## src/rtl/hist_pkg.sv

```systemverilog
// hist_pkg -- shared definitions for the histogram-feed controller.
//   hist_state_e : controller states (IDLE, RUN, DRAIN, DONE)
//   WORD_W_DEF   : default pixel-word width fed to the histogram memory
//   ADDR_W_DEF   : default source-memory word-address width
//   NUM_BINS     : number of bins in the downstream histogram memory
package hist_pkg;

  typedef enum logic [1:0] {
    IDLE  = 2'd0,
    RUN   = 2'd1,
    DRAIN = 2'd2,
    DONE  = 2'd3
  } hist_state_e;

  localparam int WORD_W_DEF = 128;
  localparam int ADDR_W_DEF = 16;
  localparam int NUM_BINS   = 256;

endpackage

```

## src/rtl/hist_pipe.sv

```systemverilog
// hist_pipe -- two-stage valid/data pipeline between the source-memory
// read strobe and the histogram-memory accumulate enable.
//   clk        : clock, all state on posedge
//   rst        : synchronous active-high reset, clears both valid stages
//   rd_issue_i : a source read is issued this cycle
//   rdata_i    : source read data (valid the cycle after rd_issue_i)
//   rd_vld_o   : stage-1 valid, read data is on rdata_i this cycle
//   hist_we_o  : stage-2 valid, accumulate enable to the histogram memory
//   hist_a_o   : registered pixel word, holds when hist_we_o is low
module hist_pipe #(
  parameter int WORD_W = 128
) (
  input  logic              clk,
  input  logic              rst,
  input  logic              rd_issue_i,
  input  logic [WORD_W-1:0] rdata_i,
  output logic              rd_vld_o,
  output logic              hist_we_o,
  output logic [WORD_W-1:0] hist_a_o
);

  logic              rd_vld_q,  rd_vld_d;
  logic              hist_we_q, hist_we_d;
  logic [WORD_W-1:0] hist_a_q,  hist_a_d;

  always_comb begin
    rd_vld_d  = rd_issue_i;
    hist_we_d = rd_vld_q;
    hist_a_d  = hist_a_q;
    if (rd_vld_q) begin
      hist_a_d = rdata_i;
    end
  end

  // hist_a/hist_we change only on posedge, so they are settled when the
  // histogram memory samples them on negedge.
  always_ff @(posedge clk) begin
    if (rst) begin
      rd_vld_q  <= 1'b0;
      hist_we_q <= 1'b0;
      hist_a_q  <= '0;
    end else begin
      rd_vld_q  <= rd_vld_d;
      hist_we_q <= hist_we_d;
      hist_a_q  <= hist_a_d;
    end
  end

  assign rd_vld_o  = rd_vld_q;
  assign hist_we_o = hist_we_q;
  assign hist_a_o  = hist_a_q;

endmodule

```

## src/rtl/hist_ctrl.sv

```systemverilog
// hist_ctrl -- streams num_words pixel words from a synchronous-read source
// memory into a histogram memory, one word per cycle.
//   clk       : clock, all state on posedge
//   rst       : synchronous active-high reset, aborts any job
//   start     : job request, honoured only in IDLE
//   base_addr : first source word address, captured with start
//   num_words : number of words to process, captured with start
//   src_re    : source read strobe
//   src_addr  : source read address, wraps modulo 2^ADDR_W
//   src_rdata : source read data, one cycle after src_re
//   hist_we   : histogram accumulate enable (sampled on negedge downstream)
//   hist_a    : pixel word to the histogram memory
//   busy      : job in progress (RUN or DRAIN)
//   done      : one-cycle completion pulse
//   cycle_cnt : busy-cycle count of the last job
// Optional build macro: HIST_CYCLE_CNT_EN enables the busy-cycle counter;
// without it cycle_cnt is constant 0.
//
// state | meaning
// IDLE  | waiting for start
// RUN   | one source read per cycle, words_left counting down
// DRAIN | reads finished, waiting for the pipeline to empty
// DONE  | one-cycle done pulse, then back to IDLE
module hist_ctrl
  import hist_pkg::*;
#(
  parameter int ADDR_W = ADDR_W_DEF,
  parameter int WORD_W = WORD_W_DEF
) (
  input  logic              clk,
  input  logic              rst,
  input  logic              start,
  input  logic [ADDR_W-1:0] base_addr,
  input  logic [ADDR_W-1:0] num_words,
  output logic              src_re,
  output logic [ADDR_W-1:0] src_addr,
  input  logic [WORD_W-1:0] src_rdata,
  output logic              hist_we,
  output logic [WORD_W-1:0] hist_a,
  output logic              busy,
  output logic              done,
  output logic [31:0]       cycle_cnt
);

  hist_state_e       state_q, state_d;
  logic              src_re_q, src_re_d;
  logic [ADDR_W-1:0] src_addr_q, src_addr_d;
  logic [ADDR_W-1:0] words_left_q, words_left_d;
  logic              start_acc;
  logic              rd_vld;

  assign start_acc = (state_q == IDLE) && start;

  always_comb begin
    state_d      = state_q;
    src_re_d     = src_re_q;
    src_addr_d   = src_addr_q;
    words_left_d = words_left_q;
    case (state_q)
      IDLE: begin
        if (start_acc) begin
          if (num_words != '0) begin
            state_d      = RUN;
            src_re_d     = 1'b1;
            src_addr_d   = base_addr;
            words_left_d = num_words;
          end else begin
            state_d = DONE;
          end
        end
      end
      RUN: begin
        words_left_d = words_left_q - ADDR_W'(1);
        // Terminal count: the read in this cycle is the last one, so the
        // address stays on it rather than advancing.
        if (words_left_q == ADDR_W'(1)) begin
          state_d  = DRAIN;
          src_re_d = 1'b0;
        end else begin
          src_addr_d = src_addr_q + ADDR_W'(1);
        end
      end
      DRAIN: begin
        // With stage 1 empty, the word in stage 2 (if any) is written this
        // cycle, so the pipeline is empty after this edge.
        if (!rd_vld) begin
          state_d = DONE;
        end
      end
      DONE: begin
        state_d = IDLE;
      end
      default: begin
        state_d  = IDLE;
        src_re_d = 1'b0;
      end
    endcase
  end

  always_ff @(posedge clk) begin
    if (rst) begin
      state_q      <= IDLE;
      src_re_q     <= 1'b0;
      src_addr_q   <= '0;
      words_left_q <= '0;
    end else begin
      state_q      <= state_d;
      src_re_q     <= src_re_d;
      src_addr_q   <= src_addr_d;
      words_left_q <= words_left_d;
    end
  end

  hist_pipe #(
    .WORD_W (WORD_W)
  ) u_pipe (
    .clk        (clk),
    .rst        (rst),
    .rd_issue_i (src_re_q),
    .rdata_i    (src_rdata),
    .rd_vld_o   (rd_vld),
    .hist_we_o  (hist_we),
    .hist_a_o   (hist_a)
  );

  assign src_re   = src_re_q;
  assign src_addr = src_addr_q;
  assign busy     = (state_q == RUN) || (state_q == DRAIN);
  assign done     = (state_q == DONE);

`ifdef HIST_CYCLE_CNT_EN
  logic [31:0] cyc_q, cyc_d;

  always_comb begin
    cyc_d = cyc_q;
    if (start_acc) begin
      cyc_d = '0;
    end else if (busy) begin
      cyc_d = cyc_q + 32'd1;
    end
  end

  always_ff @(posedge clk) begin
    if (rst) begin
      cyc_q <= '0;
    end else begin
      cyc_q <= cyc_d;
    end
  end

  assign cycle_cnt = cyc_q;
`else
  assign cycle_cnt = '0;
`endif

endmodule

```

## config.mk

```make
export PLATFORM = ihp-sg13g2
export DESIGN_NAME = hist_ctrl
export DESIGN_NICKNAME = d
export VERILOG_FILES = /design/src/rtl/hist_pkg.sv /design/src/rtl/hist_pipe.sv /design/src/rtl/hist_ctrl.sv
export SDC_FILE = /design/constraint.sdc
export NUM_CORES = 1
export LEC_CHECK = 0
export BUFFER_PORTS_ARGS = -buffer_cell sg13g2_buf_2
export CAP_MARGIN = 10
export CELL_PAD_IN_SITES_DETAIL_PLACEMENT = 0
export CELL_PAD_IN_SITES_GLOBAL_PLACEMENT = 1
export CORE_MARGIN = 20
export CORE_UTILIZATION = 36
export CTS_CLUSTER_DIAMETER = 150
export DETAILED_ROUTE_END_ITERATION = 6
export PLACE_DENSITY = 0.77
export SLEW_MARGIN = 20
export SYNTH_ARGS = -nofsm -noshare
export SYNTH_HDL_FRONTEND = slang
export SYNTH_HIERARCHICAL = 1
export SYNTH_SLANG_ARGS = --single-unit
```

## constraint.sdc

```tcl
create_clock -name clk -period 1.1 [get_ports clk]
set_clock_uncertainty 0.05 [all_clocks]
set_input_delay 0.055 -clock clk [delete_from_list [all_inputs] [get_ports clk]]
set_output_delay 0.055 -clock clk [all_outputs]
set_load 0.02 [all_outputs]
```

==> results of run 1 <==
[sequential cells by signal, indices dropped and copies added (netlist names)]
signal,count
u_pipe/hist_a_o,128
src_addr,16
words_left_q,16
state_q,2
src_re,1
u_pipe/hist_we_o,1
u_pipe/rd_vld_o,1
[cells in the final DEF (no fill, tap or decap), drive strengths merged]
cell and instances:
buf 594, nand2 167, tiehi 165, dfrbpq 165
a21oi 159, dlygate4sd3 158, nand2b 134, o21ai 50
tielo 32, nor3 19, inv 17, nand3 14
nand4 14, nor2 14, and2 13, a21o 12
a22oi 11, nor4 10, and4 7, nand3b 6
a221oi 6, or4 5, nor2b 4, and3 3
or2 2, mux2 1, or3 1
[where the power goes]
part           switching (mW)  internal (mW)  total [mW]
sequential              0.145           8.59        8.73
clock                    2.05           4.37        6.42
combinational            1.33           1.44        2.77
[worst reg2reg max path: cells and delay by family (launching register included)]
kind / cells / stage delay (ps)
buf+inv: 3 / 320
flops: 1 / 190
simple gates: 2 / 330
compound gates: 3 / 250
[per-stage QoR]
stage / setup WS [ps] / hold WS, ps / cell area [um2] / utilization, %
2_1_floorplan: -95.27 / 110.8 / 17600 / -
3_3_place_gp: -123.5 / 177.8 / 20830 / 47.44
3_5_place_dp: -150.1 / 183.1 / 20860 / 47.50
4_1_cts: -146.0 / 9.159 / 25460 / 57.98
5_1_grt: -226.7 / 21.83 / 25750 / 58.65
6_report: -171.1 / 26.84 / 25750 / 58.65
[what timing repair did]
item | CTS | global route
pin swaps | 29 | 30
endpoints found under the hold margin | 157 | 0
hold buffers | 158 | 0
setup endpoints to repair | 46 | 57
gates resized for setup | 58 | 29
setup buffers | 7 | 12
[kinds of logic after synthesis]
group	Yosys count	synth area share, %
DFF	165	50.14
other	3	0.1351
muxes	1	0.1126
and+or+nand+nor	413	22.43
buffers and inverters	114	9.781
AOI/OAI and AO/OA	238	17.40
[metal layers]
layer	vias up	track usage, %	wire, um
Metal1	4758	-	-
Metal2	4101	23.34	24760
Metal3	175	14.98	20160
Metal4	0	0.3883	1407
Metal5	-	0	0
[path summary, 6_finish.rpt]
path                                          start  depth (start not counted)                  end  slack [ps]
worst min register to register  u_pipe/hist_a_o[14]                          2  u_pipe/hist_a_o[14]         250
worst max-delay path                     state_q[1]                          8     words_left_q[14]        -170
worst max register to register           state_q[1]                          8     words_left_q[14]        -170
worst min-delay path                   num_words[2]                          5      words_left_q[2]          30
[final cells by class]
cell class	count	area [um2]
tie cells	197	1430
flip-flops and latches	165	8110
repair buffers	699	7976
inverters	12	79.83
fillers	2297	18160
clock buffers	53	1533
clock inverters	5	27.22
multi-input cells	652	6595
==> impl_metrics.py, run 1 <==
metrics = {
    "cells_and_area": {
        "antenna_cells_inserted": 0,
        "stdcell_count": 1783,
        "area_growth_pct": 59.74,
        "drive_gt1_share_pct": 32.98,
        "nets": 1939,
    },
    "power_and_ir_drop": {
        "power.leakage_nw": 1359,
        "peakVddDrop_uv": 14010,
        "p_per_area_nw_per_um2": 696.0,
        "power_mw": 17.92,
    },
    "synthesis": {
        "synth_top_area_cell": "dfrbpq_1",
        "synthFlopType": "dfrbpq_1",
        "syn_area_um2": 16120,
        "synth.top_cell.area_share_pct": 50.14,
        "yosysMostFrequentCell": "nand2_1",
        "yosysWarnings": 4,
        "ys_top_cells_by_count": "166 x nand2_1, 165 x dfrbpq_1, 134 x nand2b_1",
        "ys_seq_elements": 165,
        "avgSynthCellArea_um2": 17.26,
        "synthCells": 934,
        "ys_seq_area_share_pct": 50.14,
        "ys_types": 35,
        "synth_area_leaders": "dfrbpq_1 50%, a21oi_2 9.1%, nand2b_1 7.5%",
    },
    "worst_setup_path": {
        "end_kind": "flop",
        "worst-path-buf-inv": 3,
        "criticalPathCategory": "reg2reg",
        "worst_setup_path_start_kind": "flop",
        "crit_slowest_cell": "dfrbpq_2",
        "cp_cell_sequence": "or4_1 -> nor4_2 -> buf_2 -> a21oi_2 -> buf_8 -> buf_1 -> a21o_1 -> o21ai_1",
        "path_max_fanout": 5,
        "max_stage_delay_ps": 190,
        "critPathArrivalTime_ps": 1460,
        "required_ps": 1290,
        "cpLargestDelayFamily": "simple AND/OR/NAND/NOR gates",
    },
    "timing": {
        "drv_fanout": 1,
        "tightestPinTransition_ps": 275.3,
        "final-max-slew-violation-count": 0,
        "fmax_ghz": 0.7867,
        "layout_min_cycle_time_ps": 1271,
        "setup_viol_count_final": 35,
        "worst_slack_ps": -171.1,
        "rsz0062_at_grt": "yes",
        "hold_violations": 0,
        "slew_headroom_pct": 89.02,
        "fin_setup_tns_ps": -4358,
        "fin_crit_sh_pct": 115.6,
    },
    "global_routing": {
        "grt_max_degree": 17,
        "grt_pass1_wl_mm": 68.10,
        "grt_usage_pct": 9.452,
        "grt_pass1_vias": 9582,
        "grt-ovfl-total": 0,
        "antenna_found_initial": 0,
    },
    "die": {
        "die_y_um": 251.6,
        "core_um2": 43910,
        "ios": 343,
        "fp-row-count": 55,
        "die_area_um2": 63310,
        "start_util_pct": 36.71,
        "die_x_um": 251.6,
        "num_tap_cells": 0,
    },
    "placement": {
        "place_inst": 1552,
        "numPortBuffers": 310,
        "gp_congestion": 0.6091,
        "dp_hpwl_mm": 34.85,
    },
    "routing": {
        "wl_per_cell_um": 25.98,
        "dr.pass1.iters": 5,
        "drc": 0,
        "dr.first_iter.drc_count": 408,
        "vias": 9034,
        "drt-vias-per-instance": 5.067,
        "wl_mm": 46.32,
        "ant_nets": 0,
    },
    "worst_hold_path": {
        "hp-class": "in2reg",
    },
    "clocking": {
        "clockBufferDepth": 3,
        "h-tree-depth": 5,
        "cts_tree": "built",
        "root_buffer": "buf_8",
        "clkTransAtPathRegs_ps": 30,
        "clock_sinks": 165,
        "numCtsBuffers": 49,
        "clock_latency_ps": 370,
    },
    "status": {
        "status": "finished, violations left",
        "failed_checks": "fanout limit, setup timing",
    },
    "run": {
        "cap_viol_max_count": 0,
    },
}
Note: power is estimated with default switching activity, not from simulation.
==> run 2, diff against run 1 <==
--- a/config.mk
+++ b/config.mk
@@ -9,6 +9,7 @@
 export CAP_MARGIN = 10
 export CELL_PAD_IN_SITES_DETAIL_PLACEMENT = 0
 export CELL_PAD_IN_SITES_GLOBAL_PLACEMENT = 1
+export CORE_ASPECT_RATIO = 1.5
 export CORE_MARGIN = 20
 export CORE_UTILIZATION = 36
 export CTS_CLUSTER_DIAMETER = 150
==> impl_metrics.py, run 2 (synthesis results as in run 1) <==
metrics = {
    "clocking": {
        "numCtsBuffers": 49,
        "clkTransAtPathRegs_ps": 30,
        "h-tree-depth": 5,
        "clock_latency_ps": 370,
        "root_buffer": "buf_8",
        "clock_sinks": 165,
        "cts_tree": "built",
        "clockBufferDepth": 3,
    },
    "worst_setup_path": {
        "cp_cell_sequence": "or4_1 -> nor4_2 -> a21o_2 -> buf_8 -> buf_1 -> nor4_1 -> or2_1",
        "path_max_fanout": 8,
        "critPathArrivalTime_ps": 1540,
        "worst-path-buf-inv": 2,
        "max_stage_delay_ps": 250,
        "criticalPathCategory": "reg2reg",
        "end_kind": "flop",
        "worst_setup_path_start_kind": "flop",
        "cpLargestDelayFamily": "simple AND/OR/NAND/NOR gates",
        "required_ps": 1310,
        "startpoint": "state_q[1]",
        "crit_slowest_cell": "a21o_2",
        "r2r_cells": 7,
        "crit_cells": 7,
        "worstReg2RegStart": "state_q[1]",
    },
    "cells_and_area": {
        "antenna_cells_inserted": 0,
        "nets": 1954,
        "area_growth_pct": 60.15,
        "final_common_cell": "buf_2",
        "largest_reg_flops": 128,
        "most-common-layout-cells": "348 x buf_2, 165 x tiehi, 162 x nand2_1",
        "drive_gt1_share_pct": 33.50,
    },
    "global_routing": {
        "grt-ovfl-total": 0,
        "grt_max_degree": 17,
        "grt_usage_pct": 9.578,
        "grt_pass1_vias": 9645,
        "grt_pass1_wl_mm": 68.74,
        "antenna_found_initial": 0,
    },
    "die": {
        "die_y_um": 299.2,
        "num_tap_cells": 0,
        "fp-row-count": 67,
        "core_um2": 43640,
        "die_area_um2": 63660,
        "start_util_pct": 36.94,
        "die_x_um": 212.8,
        "ios": 343,
    },
    "placement": {
        "dp_hpwl_mm": 35.34,
        "place_ws_ps": -219.3,
        "gp_congestion": 0.6178,
        "numPortBuffers": 310,
    },
    "timing": {
        "slew_headroom_pct": 90.53,
        "setup_viol_count_final": 35,
        "hold_violations": 0,
        "rsz0062_at_grt": "yes",
        "drv_fanout": 1,
        "fmax_ghz": 0.7521,
        "tightestPinTransition_ps": 237.4,
        "worst_slack_ps": -229.6,
        "layout_min_cycle_time_ps": 1330,
        "final-max-slew-violation-count": 0,
        "fin_crit_sh_pct": 120.9,
    },
    "run": {
        "cap_viol_max_count": 0,
    },
    "routing": {
        "wl_per_cell_um": 25.96,
        "metal3WireLength_mm": 20.09,
        "wl_mm": 46.65,
        "drt-metal2-wl_mm": 24.82,
        "dr.pass1.iters": 4,
        "dr_wl_metal4_mm": 1.748,
        "ant_nets": 0,
        "drc": 0,
        "top_layer": "Metal4",
        "dr.first_iter.drc_count": 499,
        "vias": 9177,
        "drt-vias-per-instance": 5.107,
    },
    "worst_hold_path": {
        "hp-class": "in2reg",
        "whs_path_depth": 5,
        "min_from": "num_words[8]",
    },
    "power_and_ir_drop": {
        "peakVddDrop_uv": 22640,
        "power.leakage_nw": 1335,
        "p_per_area_nw_per_um2": 692.2,
        "power_mw": 17.87,
    },
    "status": {
        "failed_checks": "fanout limit, setup timing",
        "status": "finished, violations left",
    },
}
==> run 2: worst paths after layout <==
kind / to / slack, ps
min: words_left_q[8] / 20
max: src_addr[10] / -230
min reg2reg: u_pipe/hist_a_o[121] / 250
max reg2reg: src_addr[10] / -230
==> run 2: routing by layer <==
| layer | up-vias | global-route usage [%] |
|---|---|---|
| Metal4 | 0 | 0.6314 |
| Metal3 | 220 | 14.65 |
| Metal5 | - | 0 |
| Metal2 | 4157 | 24.12 |
| Metal1 | 4800 | - |
==> run 2: worst register-to-register path, delay by kind of cell, from the launching register on <==
family	cells	stage delay, ps
buffers and inverters	2	190
AO/OA/AOI/OAI	1	250
AND/OR/NAND/NOR	4	530
flip-flops	1	190
==> run 2: repair_timing <==
action | in CTS | in global routing
resized for setup | 58 | 30
setup endpoints to repair | 62 | 53
pin swaps | 41 | 25
hold buffers | 158 | 0
hold endpoints to repair | 158 | 0
setup buffers | 21 | 4
==> run 2: stage by stage <==
step	cell area [um2]	utilization, %	hold WS [ps]	std cells	TNS (ps)
floorplan	17600	-	110.8	1128	-2382
global placement	20980	48.06	177.8	1560	-4090
detailed placement	21010	48.15	179.1	1565	-7032
CTS	25590	58.63	2.116	1794	-3975
global route	25820	59.16	13.41	1797	-7532
finish	25820	59.16	23.45	1797	-5792
==> run 2: report_power, final <==
part / internal (mW) / total [mW] / switching [mW]
sequential: 8.59 / 8.73 / 0.138
clock: 4.36 / 6.39 / 2.04
combinational: 1.42 / 2.75 / 1.33
==> run 2: final cells by class <==
| cell class | count | area (um2) |
|---|---|---|
| clock inverters | 5 | 27.22 |
| flip-flops and latches | 165 | 8112 |
| clock buffers | 52 | 1526 |
| tie cells | 197 | 1430 |
| fillers | 2278 | 17820 |
| multi-input cells | 652 | 6570 |
| inverters | 12 | 67.13 |
| repair buffers | 714 | 8085 |
==> run 3, diff against run 2 <==
--- a/config.mk
+++ b/config.mk
@@ -10,11 +10,11 @@
 export CELL_PAD_IN_SITES_DETAIL_PLACEMENT = 0
 export CELL_PAD_IN_SITES_GLOBAL_PLACEMENT = 1
 export CORE_ASPECT_RATIO = 1.5
-export CORE_MARGIN = 20
 export CORE_UTILIZATION = 36
 export CTS_CLUSTER_DIAMETER = 150
 export DETAILED_ROUTE_END_ITERATION = 6
 export PLACE_DENSITY = 0.77
+export RECOVER_POWER = 100
 export SLEW_MARGIN = 20
 export SYNTH_ARGS = -nofsm -noshare
 export SYNTH_HDL_FRONTEND = slang
==> impl_metrics.py, run 3 (synthesis results as in run 1) <==
metrics = {
    "clocking": {
        "clock_sinks": 165,
        "numCtsBuffers": 49,
        "clkTransAtPathRegs_ps": 30,
        "clock_latency_ps": 380,
        "clockBufferDepth": 3,
        "root_buffer": "buf_8",
        "h-tree-depth": 5,
        "cts_tree": "built",
    },
    "worst_setup_path": {
        "required_ps": 1300,
        "end_kind": "flop",
        "worst_setup_path_start_kind": "flop",
        "r2r_cells": 9,
        "critPathArrivalTime_ps": 1480,
        "cp_cell_sequence": "or4_1 -> nor4_2 -> buf_2 -> a21oi_2 -> buf_2 -> buf_8 -> buf_8 -> a21o_1 -> o21ai_1",
        "path_max_fanout": 7,
        "crit_slowest_cell": "dfrbpq_2",
        "max_stage_delay_ps": 190,
        "criticalPathCategory": "reg2reg",
    },
    "cells_and_area": {
        "final_common_cell": "buf_1",
        "largest_reg_flops": 128,
        "nFillCells": 2427,
        "most-common-layout-cells": "300 x buf_1, 201 x buf_2, 165 x tiehi",
        "stdcell_count": 1792,
        "area_growth_pct": 58.23,
        "antenna_cells_inserted": 0,
        "fin_area_um2": 25510,
        "drive_gt1_share_pct": 24.94,
        "nets": 1949,
    },
    "die": {
        "start_util_pct": 36.40,
        "num_tap_cells": 0,
        "die_area_um2": 61120,
        "fp-row-count": 68,
        "core_um2": 44290,
        "ios": 343,
        "die_y_um": 294.2,
        "die_x_um": 207.8,
    },
    "routing": {
        "top_layer": "Metal5",
        "dr.pass1.iters": 4,
        "drt-vias-per-instance": 5.055,
        "metal3WireLength_mm": 20.00,
        "wl_mm": 45.56,
        "dr_wl_metal4_mm": 1.284,
        "drt-metal2-wl_mm": 24.26,
        "wl_per_cell_um": 25.43,
        "ant_nets": 0,
        "drc": 0,
        "vias": 9059,
        "dr.first_iter.drc_count": 488,
    },
    "timing": {
        "fin_crit_sh_pct": 116.2,
        "rsz0062_at_grt": "yes",
        "setup_viol_count_final": 49,
        "slew_headroom_pct": 89.83,
        "worst_slack_ps": -178.2,
        "layout_min_cycle_time_ps": 1278,
        "tightestPinTransition_ps": 255.0,
        "fin_setup_tns_ps": -5169,
        "hold_violations": 0,
        "drv_fanout": 1,
        "fmax_ghz": 0.7823,
        "final-max-slew-violation-count": 0,
    },
    "global_routing": {
        "grt_usage_pct": 9.733,
        "grt_max_degree": 17,
        "antenna_found_initial": 0,
        "grt-ovfl-total": 0,
        "grt_pass1_vias": 9505,
        "grt_pass1_wl_mm": 67.38,
    },
    "power_and_ir_drop": {
        "p_per_area_nw_per_um2": 697.2,
        "power.leakage_nw": 1370,
        "power_mw": 17.78,
        "peakVddDrop_uv": 19060,
    },
    "worst_hold_path": {
        "whs_path_depth": 5,
        "hp-class": "in2reg",
    },
    "placement": {
        "dp_hpwl_mm": 34.77,
        "numPortBuffers": 310,
        "dpl-instance-area_um2": 21010,
        "gp_congestion": 0.6050,
        "place_inst": 1551,
    },
    "run": {
        "cap_viol_max_count": 0,
    },
    "status": {
        "status": "finished, violations left",
        "failed_checks": "fanout limit, setup timing",
    },
}
-- run 3: cell count changes in the layout (fill, tap and decap cells not counted), moves of 2 or more --
cell and delta:
a21oi_1 +7, nor4_2 +2, a21oi_2 -7, buf_1 +143, buf_2 -147, buf_4 -5
nor4_1 -2, dlygate4sd3_1 +3
-- run 3: stage by stage --
step	util [%]	worst slack, ps	hold WS (ps)
2_1_floorplan	-	-95.27	110.8
3_3_place_gp	47.44	-148.0	178.6
3_5_place_dp	47.44	-190.6	180.6
4_1_cts	57.63	-139.2	2.836
5_1_grt	57.59	-275.4	16.63
6_report	57.59	-178.2	44.90
-- run 3: per-layer routing --
| metal | up-vias | GRT usage (%) |
|---|---|---|
| Metal4 | 4 | 0.4219 |
| Metal1 | 4790 | - |
| Metal5 | - | 0 |
| Metal2 | 4090 | 24.22 |
| Metal3 | 175 | 15.16 |
-- run 3: final timing paths --
kind | startpoint | endpoint | slack [ps]
worst min-delay path | num_words[3] | words_left_q[3] | 40
worst max-delay path | state_q[1] | words_left_q[14] | -180
worst min register to register | u_pipe/hist_a_o[27] | u_pipe/hist_a_o[27] | 250
worst max register to register | state_q[1] | words_left_q[14] | -180
-- run 3: area by class of cell --
type	count	area, um2	area share [%]
multi-input cells	652	6557	25.71
repair buffers	709	7789	30.54
inverters	12	67.13	0.2632
flip-flops and latches	165	8112	31.80
clock inverters	5	27.22	0.1067
tie cells	197	1430	5.605
clock buffers	52	1526	5.982
-- run 3: timing repair --
item                                    in CTS  in global routing
hold buffers                               158                  3
endpoints found under the setup margin      38                 37
resized for setup                           49                 43
setup buffers                               17                  9
hold endpoints to repair                   157                  3
pin swaps                                   58                 34
-- run 3: power by group --
| group | total (mW) | internal (mW) | switching (mW) |
|---|---|---|---|
| clock | 6.37 | 4.36 | 2.01 |
| combinational | 2.69 | 1.36 | 1.33 |
| sequential | 8.72 | 8.59 | 0.134 |
-- run 3: worst max-delay path: cells and delay by family (launching register included) --
kind	cells	cell delay (ps)
buf+inv	4	390
simple gates	2	290
flops	1	190
compound gates	3	220
